<file path="src/rtl/u_boot_loader.sv">
// Program loader: streams host instruction words into ins-mem at sequential
// addresses while holding the CPU in reset, then releases it after a settle delay.
module u_boot_loader #(
  parameter logic [31:0] BASE_ADDR   = 32'h0000_0000,
  parameter int          CNT_W       = 10,
  parameter int          TIMEOUT_CYC = 1024,
  parameter int          SETTLE_CYC  = 4
) (
  input  logic             i_sys_clock,
  input  logic             i_sys_reset,
  input  logic             i_u_boot_loader_start,
  input  logic [CNT_W-1:0] i_u_boot_loader_word_count,
  input  logic [31:0]      i_u_boot_loader_wr_ins,
  input  logic             i_u_boot_loader_wr_valid,
  output logic             o_u_boot_loader_wr_ready,
  output logic             o_u_boot_loader_ins_wr_en,
  output logic [31:0]      o_u_boot_loader_ins_wr_addr,
  output logic [31:0]      o_u_boot_loader_ins_wr_data,
  output logic             o_u_boot_loader_cpu_reset,
  output logic             o_u_boot_loader_busy,
  output logic             o_u_boot_loader_done,
  output logic             o_u_boot_loader_error,
  output logic [2:0]       o_u_boot_loader_state
);

  localparam int TMR_W = $clog2(TIMEOUT_CYC + 1);
  localparam int SET_W = $clog2(SETTLE_CYC + 1);

  typedef enum logic [2:0] {
    S_IDLE   = 3'd0,
    S_LOAD   = 3'd1,
    S_SETTLE = 3'd2,
    S_RUN    = 3'd3,
    S_ERROR  = 3'd4
  } state_e;

  // Handshake: a word transfers on a rising edge where wr_valid && wr_ready;
  // ready depends only on state, never on valid.
  state_e           state_q, state_d;
  logic [CNT_W-1:0] count_q, count_d;
  logic [CNT_W-1:0] idx_q, idx_d;
  logic [TMR_W-1:0] timer_q, timer_d;
  logic [SET_W-1:0] settle_q, settle_d;
  logic             done_q, done_d;
  logic             wr_en_q;
  logic [31:0]      addr_q, addr_d;
  logic [31:0]      data_q;
  logic             accept;

  assign o_u_boot_loader_wr_ready = (state_q == S_LOAD);
  assign accept = o_u_boot_loader_wr_ready && i_u_boot_loader_wr_valid;
  assign addr_d = BASE_ADDR + (32'(idx_q) << 2);

  always_comb begin
    state_d  = state_q;
    count_d  = count_q;
    idx_d    = idx_q;
    timer_d  = timer_q;
    settle_d = settle_q;
    done_d   = 1'b0;
    case (state_q)
      S_IDLE, S_RUN, S_ERROR: begin
        if (i_u_boot_loader_start) begin
          count_d  = i_u_boot_loader_word_count;
          idx_d    = '0;
          timer_d  = '0;
          settle_d = '0;
          state_d  = (i_u_boot_loader_word_count == '0) ? S_SETTLE : S_LOAD;
        end
      end
      S_LOAD: begin
        if (accept) begin
          timer_d = '0;
          // Leaving on the last accept drops ready at the same edge.
          if (idx_q == count_q - CNT_W'(1)) begin
            state_d  = S_SETTLE;
            settle_d = '0;
          end else begin
            idx_d = idx_q + CNT_W'(1);
          end
        end else if (timer_q == TMR_W'(TIMEOUT_CYC - 1)) begin
          state_d = S_ERROR;
        end else begin
          timer_d = timer_q + TMR_W'(1);
        end
      end
      S_SETTLE: begin
        if (settle_q == SET_W'(SETTLE_CYC - 1)) begin
          state_d = S_RUN;
          done_d  = 1'b1;
        end else begin
          settle_d = settle_q + SET_W'(1);
        end
      end
      default: state_d = S_IDLE;
    endcase
  end

  always_ff @(posedge i_sys_clock) begin
    if (!i_sys_reset) begin
      state_q  <= S_IDLE;
      count_q  <= '0;
      idx_q    <= '0;
      timer_q  <= '0;
      settle_q <= '0;
      done_q   <= 1'b0;
      wr_en_q  <= 1'b0;
      addr_q   <= BASE_ADDR;
      data_q   <= '0;
    end else begin
      state_q  <= state_d;
      count_q  <= count_d;
      idx_q    <= idx_d;
      timer_q  <= timer_d;
      settle_q <= settle_d;
      done_q   <= done_d;
      wr_en_q  <= accept;
      if (accept) begin
        addr_q <= addr_d;
        data_q <= i_u_boot_loader_wr_ins;
      end
    end
  end

  assign o_u_boot_loader_ins_wr_en   = wr_en_q;
  assign o_u_boot_loader_ins_wr_addr = addr_q;
  assign o_u_boot_loader_ins_wr_data = data_q;
  assign o_u_boot_loader_cpu_reset   = (state_q == S_RUN);
  assign o_u_boot_loader_busy        = (state_q == S_LOAD) || (state_q == S_SETTLE);
  assign o_u_boot_loader_done        = done_q;
  assign o_u_boot_loader_error       = (state_q == S_ERROR);
  assign o_u_boot_loader_state       = state_q;

endmodule
</file>
<file path="config.mk">
export PLATFORM = asap7
export DESIGN_NAME = u_boot_loader
export DESIGN_NICKNAME = d
export VERILOG_FILES = /design/src/rtl/u_boot_loader.sv
export SDC_FILE = /design/constraint.sdc
export NUM_CORES = 1
export LEC_CHECK = 0
export BUFFER_PORTS_ARGS = -buffer_cell BUFx3_ASAP7_75t_R
export CAP_MARGIN = 20
export CORE_ASPECT_RATIO = 0.75
export CORE_MARGIN = 3
export CORE_UTILIZATION = 55
export CORNER = WC
export DETAILED_ROUTE_END_ITERATION = 16
export PLACE_DENSITY = 0.85
export SLEW_MARGIN = 20
export SYNTH_ARGS = -nofsm -noshare
export SYNTH_HDL_FRONTEND = slang
export SYNTH_SLANG_ARGS = --single-unit
export TNS_END_PERCENT = 5
</file>
<file path="constraint.sdc">
# times in ps, capacitances in fF
create_clock -name i_sys_clock -period 726 [get_ports i_sys_clock]
set_input_delay 36.3 -clock i_sys_clock [delete_from_list [all_inputs] [get_ports i_sys_clock]]
set_output_delay 36.3 -clock i_sys_clock [all_outputs]
set_load 1 [all_outputs]
</file>
==> results of run 1 <==
-- how the worst min path moves through the flow --
| stage | start | endpoint | slack [ps] | depth (start not counted) |
|---|---|---|---|---|
| final | i_sys_reset | o_u_boot_loader_state[1]$_SDFFE_PN0P_ | 7 | 2 |
| after global routing | i_sys_reset | o_u_boot_loader_state[1]$_SDFFE_PN0P_ | 1 | 2 |
| after CTS | i_u_boot_loader_wr_ins[18] | o_u_boot_loader_ins_wr_data[18]$_SDFFE_PN0P_ | 10 | 3 |
| after detailed placement | i_u_boot_loader_wr_ins[5] | o_u_boot_loader_ins_wr_data[5]$_SDFFE_PN0P_ | 90 | 2 |
| after global placement | i_u_boot_loader_wr_ins[2] | o_u_boot_loader_ins_wr_data[2]$_SDFFE_PN0P_ | 90 | 2 |
| after floorplan | i_u_boot_loader_word_count[2] | count_q[2]$_SDFFE_PN0P_ | 94 | 2 |
-- cells by family (layout without fill, tap and decap cells) --
kind of cell	count (synthesis)	after routing	synth area share, %
buffers and inverters	188	232	18.55
AO/OA/AOI/OAI	158	158	25.34
other	1	22	0.06656
flip-flops	81	81	35.94
XOR/XNOR	12	12	2.951
AND/OR/NAND/NOR	118	118	17.15
-- cell usage in the layout, fill, tap and decap left out, types with 14 or more instances in the layout --
master and count:
OA211x2 61, INVx1 72, OA21x2 15, AO21x1 59
DFFHQNx1 81, NAND2x1 22, AND3x1 14, AND4x1 15
NOR2x1 17, BUFx2 44, TIELOx1 22, BUFx3 97
-- sequential cells by signal, summed over array words and instances (netlist names) --
| name | cells |
|---|---|
| settle_q | 3 |
| o_u_boot_loader_ins_wr_addr | 10 |
| o_u_boot_loader_ins_wr_data | 32 |
| timer_q | 11 |
| o_u_boot_loader_ins_wr_en | 1 |
| idx_q | 10 |
| o_u_boot_loader_state | 3 |
| count_q | 10 |
| o_u_boot_loader_done | 1 |
-- power by group through the flow --
| stage | combinational (mW) | sequential [mW] | clock (mW) |
|---|---|---|---|
| after floorplan | 0.168 | 0.151 | 0 |
| after global placement | 0.178 | 0.154 | 0 |
| after detailed placement | 0.181 | 0.155 | 0 |
| after CTS | 0.184 | 0.150 | 0.0728 |
| after global routing | 0.197 | 0.151 | 0.0758 |
| final | 0.187 | 0.150 | 0.0724 |
-- critical path: stages, from the launching register on --
cell and delay (ps):
DFFHQNx1 112, INVx1 55, AND3x1 81, BUFx3 122
OR2x2 71, BUFx3 26
-- through the flow --
step	setup slack, ps	instances
final	127.1	691
after floorplan	200.6	579
after global routing	94.59	691
after CTS	121.3	687
after global placement	157.8	630
after detailed placement	151.4	630
-- layout make-up --
cell class / count / area, um^2
Sequential cell: 81 / 23.62
Clock inverter: 2 / 0.1895
Tie cell: 22 / 0.9623
Timing Repair Buffer: 144 / 12.50
Inverter: 72 / 3.149
Multi-Input combinational cell: 288 / 29.86
Fill cell: 596 / 41.47
Tap cell: 68 / 1.983
Clock buffer: 14 / 1.779
-- repair_timing --
action,in CTS,in global routing
hold buffers,41,0
gates resized for setup,0,0
hold endpoints to repair,41,0
-- per-layer routing --
layer | GRT usage [%] | vias up
M6 | 0 | 0
M4 | 3.740 | 77
M3 | 11.80 | 307
M2 | 12.73 | 2514
M1 | - | 1909
M7 | 0 | -
M5 | 2.468 | 0
==> results.toml, run 1 <==
[clocking]
cts_setup_buffers = 0
cts_root_buf = "BUFx4"
cts.sink_count = 81
cts_buffers = 9
cts_tree = "built"
insertion_delay_ps = 93
clock_path_buffers = 2
path_clk_slew_ps = 37
htree_levels = 3

[route]
vias = 4807
wl_um = 1532
drt-vias-per-instance = 6.957
ant_nets = 0
routed-wl-m4_um = 200
dr.max_layer_used = "M5"
drc = 0
drt_iter0_markers = 152
m2_length_um = 536
route.m3.wl_um = 709
first_pass_iters = 4
wl_per_cell_um = 2.217

[worst_hold_path]
min_path_type = "in2reg"

[floorplanning]
start_util_pct = 56.89
io-pin-count = 119
core_area_um2 = 115.5
die_y_um = 15.47
die_w_um = 18.62
fp-row-count = 34
die-area_um2 = 288.0

[logic_synthesis]
avgSynthCellArea_um2 = 0.1178
ys_top_cells_by_count = "104 x BUFx2, 81 x DFFHQNx1, 72 x INVx1"
yosysWarningCount = 1
synth.most_common_cell = "BUFx2"
synth_cell_types = 38
synth_seq_cells = 81
synth-main-ff-cell = "DFFHQNx1"
synth.largest_area_cell = "DFFHQNx1"
synth_area_um2 = 65.71
synthArstFlopShare_pct = 0
synth_area_leaders = "DFFHQNx1 36%, BUFx2 12%, OA211x2 11%"
synthCells = 558
yosysTopAreaCellShare_pct = 35.94
seq_area_frac_synth_pct = 35.94

[global_route]
grt_pass1_wl_um = 2324
grt-ovfl-total = 0
grt.total_usage_pct = 6.267
grt_max_degree = 84
grt_pass1_vias = 4496

[pwr]
leakage_nw = 982.1
p_sw_share_pct = 32.65
p_sw_mw = 0.1336
p_int_mw = 0.2746
power_mw = 0.4092
p_clk_share_pct = 17.7
worst_ir_drop_vdd_mv = 1.487
powerDensity_nw_per_um2 = 5526
pwr-share-seq_pct = 36.7
pwr-share-comb_pct = 45.6

[run_status]
status = "finished clean"

[layout]
stdcell_area_um2 = 74.04
n_antenna_cell = 0
drive_gt1_share_pct = 44.14
nets = 664
utilization_pct = 64.10
area_growth_pct = 12.67

[timing]
slew_viol_final = 0
holdWs_ps = 7.030
skew_ps = 6.279
max-slew-margin-rel_pct = 30.76
fmax_ghz = 1.670
fin_crit_ps = 598.9
hold_viol_final = 0
period_share_pct = 82.49
worstMarginPinSlew_ps = 221.6
setup_viol = 0
rsz0062_at_grt = "false"
fin_tns_setup_ps = 0

[worst_setup_path]
cp-endpoint = "o_u_boot_loader_busy"
r2r_start = "count_q[2]$_SDFFE_PN0P_"
ff2ff_path_depth = 7
critPathMaxFanout = 56
critPathArrivalTime_ps = 563
reg2reg_to = "idx_q[8]$_SDFFE_PN0P_"
critPathKind = "reg2out"
required_ps = 690
crit_path_end_kind = "output pin"
cp-start-kind = "flop"
crit_start = "o_u_boot_loader_state[0]$_SDFFE_PN0P_"
r2r_setup_slack_ps = 142

[place]
dp_hpwl_um = 1135
gp_congestion = 0.5549
placed_area_um2 = 68.21
port_buffers = 96

[flow_run]
drv_cap = 0
(Power assumes the default switching activity.)
==> run 2, diff against run 1 <==
clock period = 570 ps   (was 726 ps; I/O delays follow)
==> run 2 against run 1 <==
  * Routed wire length up 1.2%
  * Largest cell class unchanged
  * Utilization up 1.1 points
  * Critical path type is now reg2reg
  * Critical path depth up 3
==> results.toml, run 2 (synthesis gave the netlist of run 1 again) <==
[timing]
slew_viol_final = 0
skew_ps = 6.286
fin_crit_ps = 553.0
fmax_ghz = 1.808
setup_slack_ps = 17.02
max-slew-margin-rel_pct = 37.04
fin_tns_setup_ps = 0
setup_viol = 0
worstMarginPinSlew_ps = 201.5
hold_viol_final = 0
period_share_pct = 97.01
rsz0062_at_grt = "false"

[worst_setup_path]
ff2ff_path_depth = 8
critPathMaxFanout = 9
crit_chain = "AND4x1 > XNOR2x2 > OR3x1 > OR5x1 > OAI21x1 > BUFx2 > OR4x1 > AOI21x1"
cpPeakStageDelay_ps = 116
cp.depth = 8
crit_path_end_kind = "flop"
worst-path-buf-inv = 1
cpMaxStageDelayCell = "DFFHQNx1"
required_ps = 656
cp-start-kind = "flop"
critPathKind = "reg2reg"
cp_top_family = "simple AND/OR/NAND/NOR gates"
critPathArrivalTime_ps = 639

[place]
dp_hpwl_um = 1134
gp_congestion = 0.5354
dp_cells = 636
dp_slack_ps = 28.77
port_buffers = 96

[layout]
area_growth_pct = 14.58
final_common_cell = "BUFx3"
fin_cells = 714
nFillCells = 548
drive_gt1_share_pct = 46.13
layout_common_cells = "98 x BUFx3, 81 x DFFHQNx1, 72 x INVx1"
n_antenna_cell = 0
nets = 687
largest_reg_flops = 32

[clocking]
cts_buffers = 9
insertion_delay_ps = 93
path_clk_slew_ps = 38
cts.sink_count = 81
cts_resized = 0
htree_levels = 3
cts_root_buf = "BUFx4"
clock_path_buffers = 2
cts_tree = "built"

[flow_run]
drv_cap = 0

[global_route]
grt_max_degree = 84
grt-ovfl-total = 0
grt_pass1_wl_um = 2294
grt_pass1_vias = 4390
grt.total_usage_pct = 6.154

[route]
drt-vias-per-instance = 7.007
vias = 5003
first_pass_iters = 4
wl_per_cell_um = 2.172
wl_um = 1551
ant_nets = 0
drt_iter0_markers = 175
drc = 0

[pwr]
powerDensity_nw_per_um2 = 6809
worst_ir_drop_vdd_mv = 1.937
leakage_nw = 993.5
power_mw = 0.5127

[floorplanning]
die-area_um2 = 288.0
io-pin-count = 119
core_area_um2 = 115.5
start_util_pct = 56.89
die_y_um = 15.47
die_w_um = 18.62
fp-row-count = 34

[worst_hold_path]
whs_path_depth = 3
min_path_type = "in2reg"

[run_status]
status = "finished clean"
-- run 2: repair_timing --
item / CTS / global route
hold buffers: 42 / 18
setup buffers: 0 / 0
endpoints found under the hold margin: 43 / 18
-- run 2: power breakdown --
part / total, mW / internal (mW) / switching (mW)
Combinational: 0.241 / 0.129 / 0.111
Clock: 0.0819 / 0.0365 / 0.0454
Sequential: 0.190 / 0.174 / 0.0153
-- run 2: per-layer routing --
| metal | GRT usage, % | part of all wire (%) | routed length [um] |
|---|---|---|---|
| M5 | 2.359 | 6.2 | 96 |
| M2 | 12.66 | 35 | 544 |
| M6 | 0 | 0 | 0 |
| M4 | 3.658 | 13 | 195 |
| M7 | 0 | 0 | 0 |
| M3 | 11.51 | 46 | 715 |
-- run 2: worst paths after layout --
path / startpoint / end / slack (ps)
max: count_q[1]$_SDFFE_PN0P_ / idx_q[4]$_SDFFE_PN0P_ / 17
min: i_u_boot_loader_word_count[7] / count_q[7]$_SDFFE_PN0P_ / 6
max reg2reg: count_q[1]$_SDFFE_PN0P_ / idx_q[4]$_SDFFE_PN0P_ / 17
min reg2reg: settle_q[1]$_SDFFE_PN0P_ / settle_q[1]$_SDFFE_PN0P_ / 114
-- run 2: final cells by class --
type / count / area [um^2] / share of cell area (%)
tie cells: 22 / 0.9623 / 1.278
inverters: 72 / 3.149 / 4.183
well taps: 68 / 1.983 / 2.634
multi-input cells: 288 / 29.86 / 39.66
repair buffers: 167 / 14.03 / 18.63
clock inverters: 3 / 0.2624 / 0.3486
clock buffers: 13 / 1.429 / 1.898
flip-flops and latches: 81 / 23.62 / 31.37
-- run 2: worst reg2reg max path, stage delays in order, from the launching register on --
cell	delay, ps
DFFHQNx1	116
AND4x1	62
XNOR2x2	56
OR3x1	44
OR5x1	91
OAI21x1	66
BUFx2	62
OR4x1	34
AOI21x1	15
-- run 2: through the flow --
step	utilization, %	hold WS [ps]	cell area [um^2]
final	65.19	6.236	75.29
after global routing	65.19	-0.01392	75.29
after CTS	63.60	2.321	73.45
after detailed placement	59.48	82.59	68.70
after global placement	59.48	82.34	68.70
after floorplan	-	86.00	66.63
==> run 3, diff against run 2 <==
PLACE_DENSITY = 0.82   (was 0.85)
==> run 3 against run 2 <==
  * Fmax rose by 0.94%
  * Cell area increased by 3.7%
  * Utilization up 2.4 points
  * Sequential share of layout area fell by 1.1 points
  * Routed wire length grew 1.7%
  * Register-to-register slack better by 5 ps
  * Non-clock buffer count increased by 20
  * Clock power is 64% higher
  * Combinational power about the same
  * Worst setup slack improved by 5.2 ps
  * Flip-flop and latch count unchanged
  * Critical endpoint is now idx_q[8]$_SDFFE_PN0P_
  * Largest power group unchanged
  * Highest routed layer unchanged
==> results.toml, run 3 (synthesis gave the netlist of run 1 again) <==
[layout]
multiInputGateArea_um2 = 29.86
nFillCells = 531
final_common_cell = "BUFx3"
nets = 707
drive_gt1_share_pct = 47.75
n_antenna_cell = 0
largest_reg_flops = 32
regArea_um2 = 23.62
area_growth_pct = 18.79
layout_common_cells = "97 x BUFx3, 89 x BUFx2, 81 x DFFHQNx1"

[pwr]
worst_ir_drop_vdd_mv = 2.451
power_mw = 0.5659
p_clk_share_pct = 23.7
pwr-share-comb_pct = 42.6
powerDensity_nw_per_um2 = 7250
leakage_nw = 1045
p_sw_share_pct = 30.98
p_sw_mw = 0.1753
p_int_mw = 0.3895
pwr-share-seq_pct = 33.7

[clocking]
insertion_delay_ps = 94
htree_levels = 3
cts_resized = 0
cts_root_buf = "BUFx4"
cts_setup_buffers = 0
clock_path_buffers = 2
path_clk_slew_ps = 41
cts_tree = "built"
cts_hold_buf = 43
cts.sink_count = 81
cts_buffers = 9

[floorplanning]
fp-row-count = 34
die_w_um = 18.62
core_area_um2 = 115.5
io-pin-count = 119
die-area_um2 = 288.0
start_util_pct = 56.89
die_y_um = 15.47

[flow_run]
drv_cap = 0

[place]
gp_congestion = 0.5657
port_buffers = 96
dp_hpwl_um = 1136
dp_slack_ps = 29.03

[global_route]
grt_pass1_wl_um = 2354
grt-ovfl-total = 0
grt_max_degree = 84
grt.total_usage_pct = 6.290
grt_pass1_vias = 4552

[worst_hold_path]
whs_endpoint = "timer_q[5]$_SDFFE_PN0P_"
min_path_type = "in2reg"
whs_path_depth = 3
min-delay-start = "i_u_boot_loader_start"

[route]
first_pass_iters = 4
vias = 5061
drt_iter0_markers = 117
drc = 0
ant_nets = 0
wl_per_cell_um = 2.150
drt-vias-per-instance = 6.895
wl_um = 1578

[worst_setup_path]
r2r_setup_slack_ps = 22
critPathMaxFanout = 9
required_ps = 643
critPathArrivalTime_ps = 620
ff2ff_path_depth = 7
crit_path_end_kind = "flop"
critPathKind = "reg2reg"
r2r_start = "count_q[1]$_SDFFE_PN0P_"
reg2reg_to = "idx_q[8]$_SDFFE_PN0P_"
cp-start-kind = "flop"

[timing]
fin_crit_ps = 547.8
fmax_ghz = 1.825
fin_tns_setup_ps = 0
max-slew-margin-rel_pct = 23.29
setup_viol = 0
slew_viol_final = 0
skew_ps = 6.608
rsz0062_at_grt = "false"
hold_viol_final = 0
setup_slack_ps = 22.19
period_share_pct = 96.11
worstMarginPinSlew_ps = 245.5

[run_status]
status = "finished clean"
run 3: cell count changes in the layout (fill, tap and decap cells not counted), sizes merged:
cell  change
BUF      +22
INV       -2
run 3: worst max-delay path by stage:
| stage | to | cells after the start | slack (ps) | startpoint |
|---|---|---|---|---|
| CTS | idx_q[8]$_SDFFE_PN0P_ | 7 | 23 | count_q[1]$_SDFFE_PN0P_ |
| global route | idx_q[4]$_SDFFE_PN0P_ | 8 | 6 | count_q[1]$_SDFFE_PN0P_ |
| detailed placement | idx_q[8]$_SDFFE_PN0P_ | 7 | 29 | count_q[1]$_SDFFE_PN0P_ |
| floorplan | idx_q[8]$_SDFFE_PN0P_ | 8 | 45 | count_q[1]$_SDFFE_PN0P_ |
| finish | idx_q[8]$_SDFFE_PN0P_ | 7 | 22 | count_q[1]$_SDFFE_PN0P_ |
| global placement | idx_q[8]$_SDFFE_PN0P_ | 7 | 34 | count_q[1]$_SDFFE_PN0P_ |
run 3: power groups by stage:
stage / sequential (mW) / clock [mW] / combinational (mW)
after floorplan: 0.193 / 0 / 0.214
after global placement: 0.196 / 0 / 0.229
after detailed placement: 0.197 / 0 / 0.232
after CTS: 0.191 / 0.135 / 0.237
after global routing: 0.193 / 0.139 / 0.253
final: 0.191 / 0.134 / 0.241
run 3: through the flow:
stage / instance area [um^2] / utilization, % / std cells / hold slack [ps]
after floorplan: 66.63 / - / 579 / 86.00
after global placement: 68.64 / 59.43 / 636 / 82.37
after detailed placement: 68.64 / 59.43 / 636 / 82.62
after CTS: 74.84 / 64.79 / 695 / 0.1477
after global routing: 78.06 / 67.58 / 734 / 0.1425
final: 78.06 / 67.58 / 734 / 3.245
run 3: layout make-up:
| type | count | area share [%] |
|---|---|---|
| Multi-Input combinational cell | 288 | 38.25 |
| Sequential cell | 81 | 30.26 |
| Timing Repair Buffer | 187 | 19.76 |
| Inverter | 72 | 4.034 |
| Clock buffer | 15 | 3.773 |
| Tap cell | 68 | 2.540 |
| Tie cell | 22 | 1.233 |
| Clock inverter | 1 | 0.1494 |
run 3: critical path, cell delays in order, from the launching register on:
cell and delay [ps]:
DFFHQNx1 118, AND4x1 61, XNOR2x2 55, OR3x1 44
OR5x1 91, OAI21x1 64, OR3x1 42, AND4x2 50
run 3: per-layer routing:
metal  track usage [%]  up-vias  wire length, um
M1                   -     1994                -
M2               12.91     2665              552
M3               11.71      323              744
M4               3.917       79              199
M5               2.345        0               82
M6                   0        0                0
M7                   0        -                0
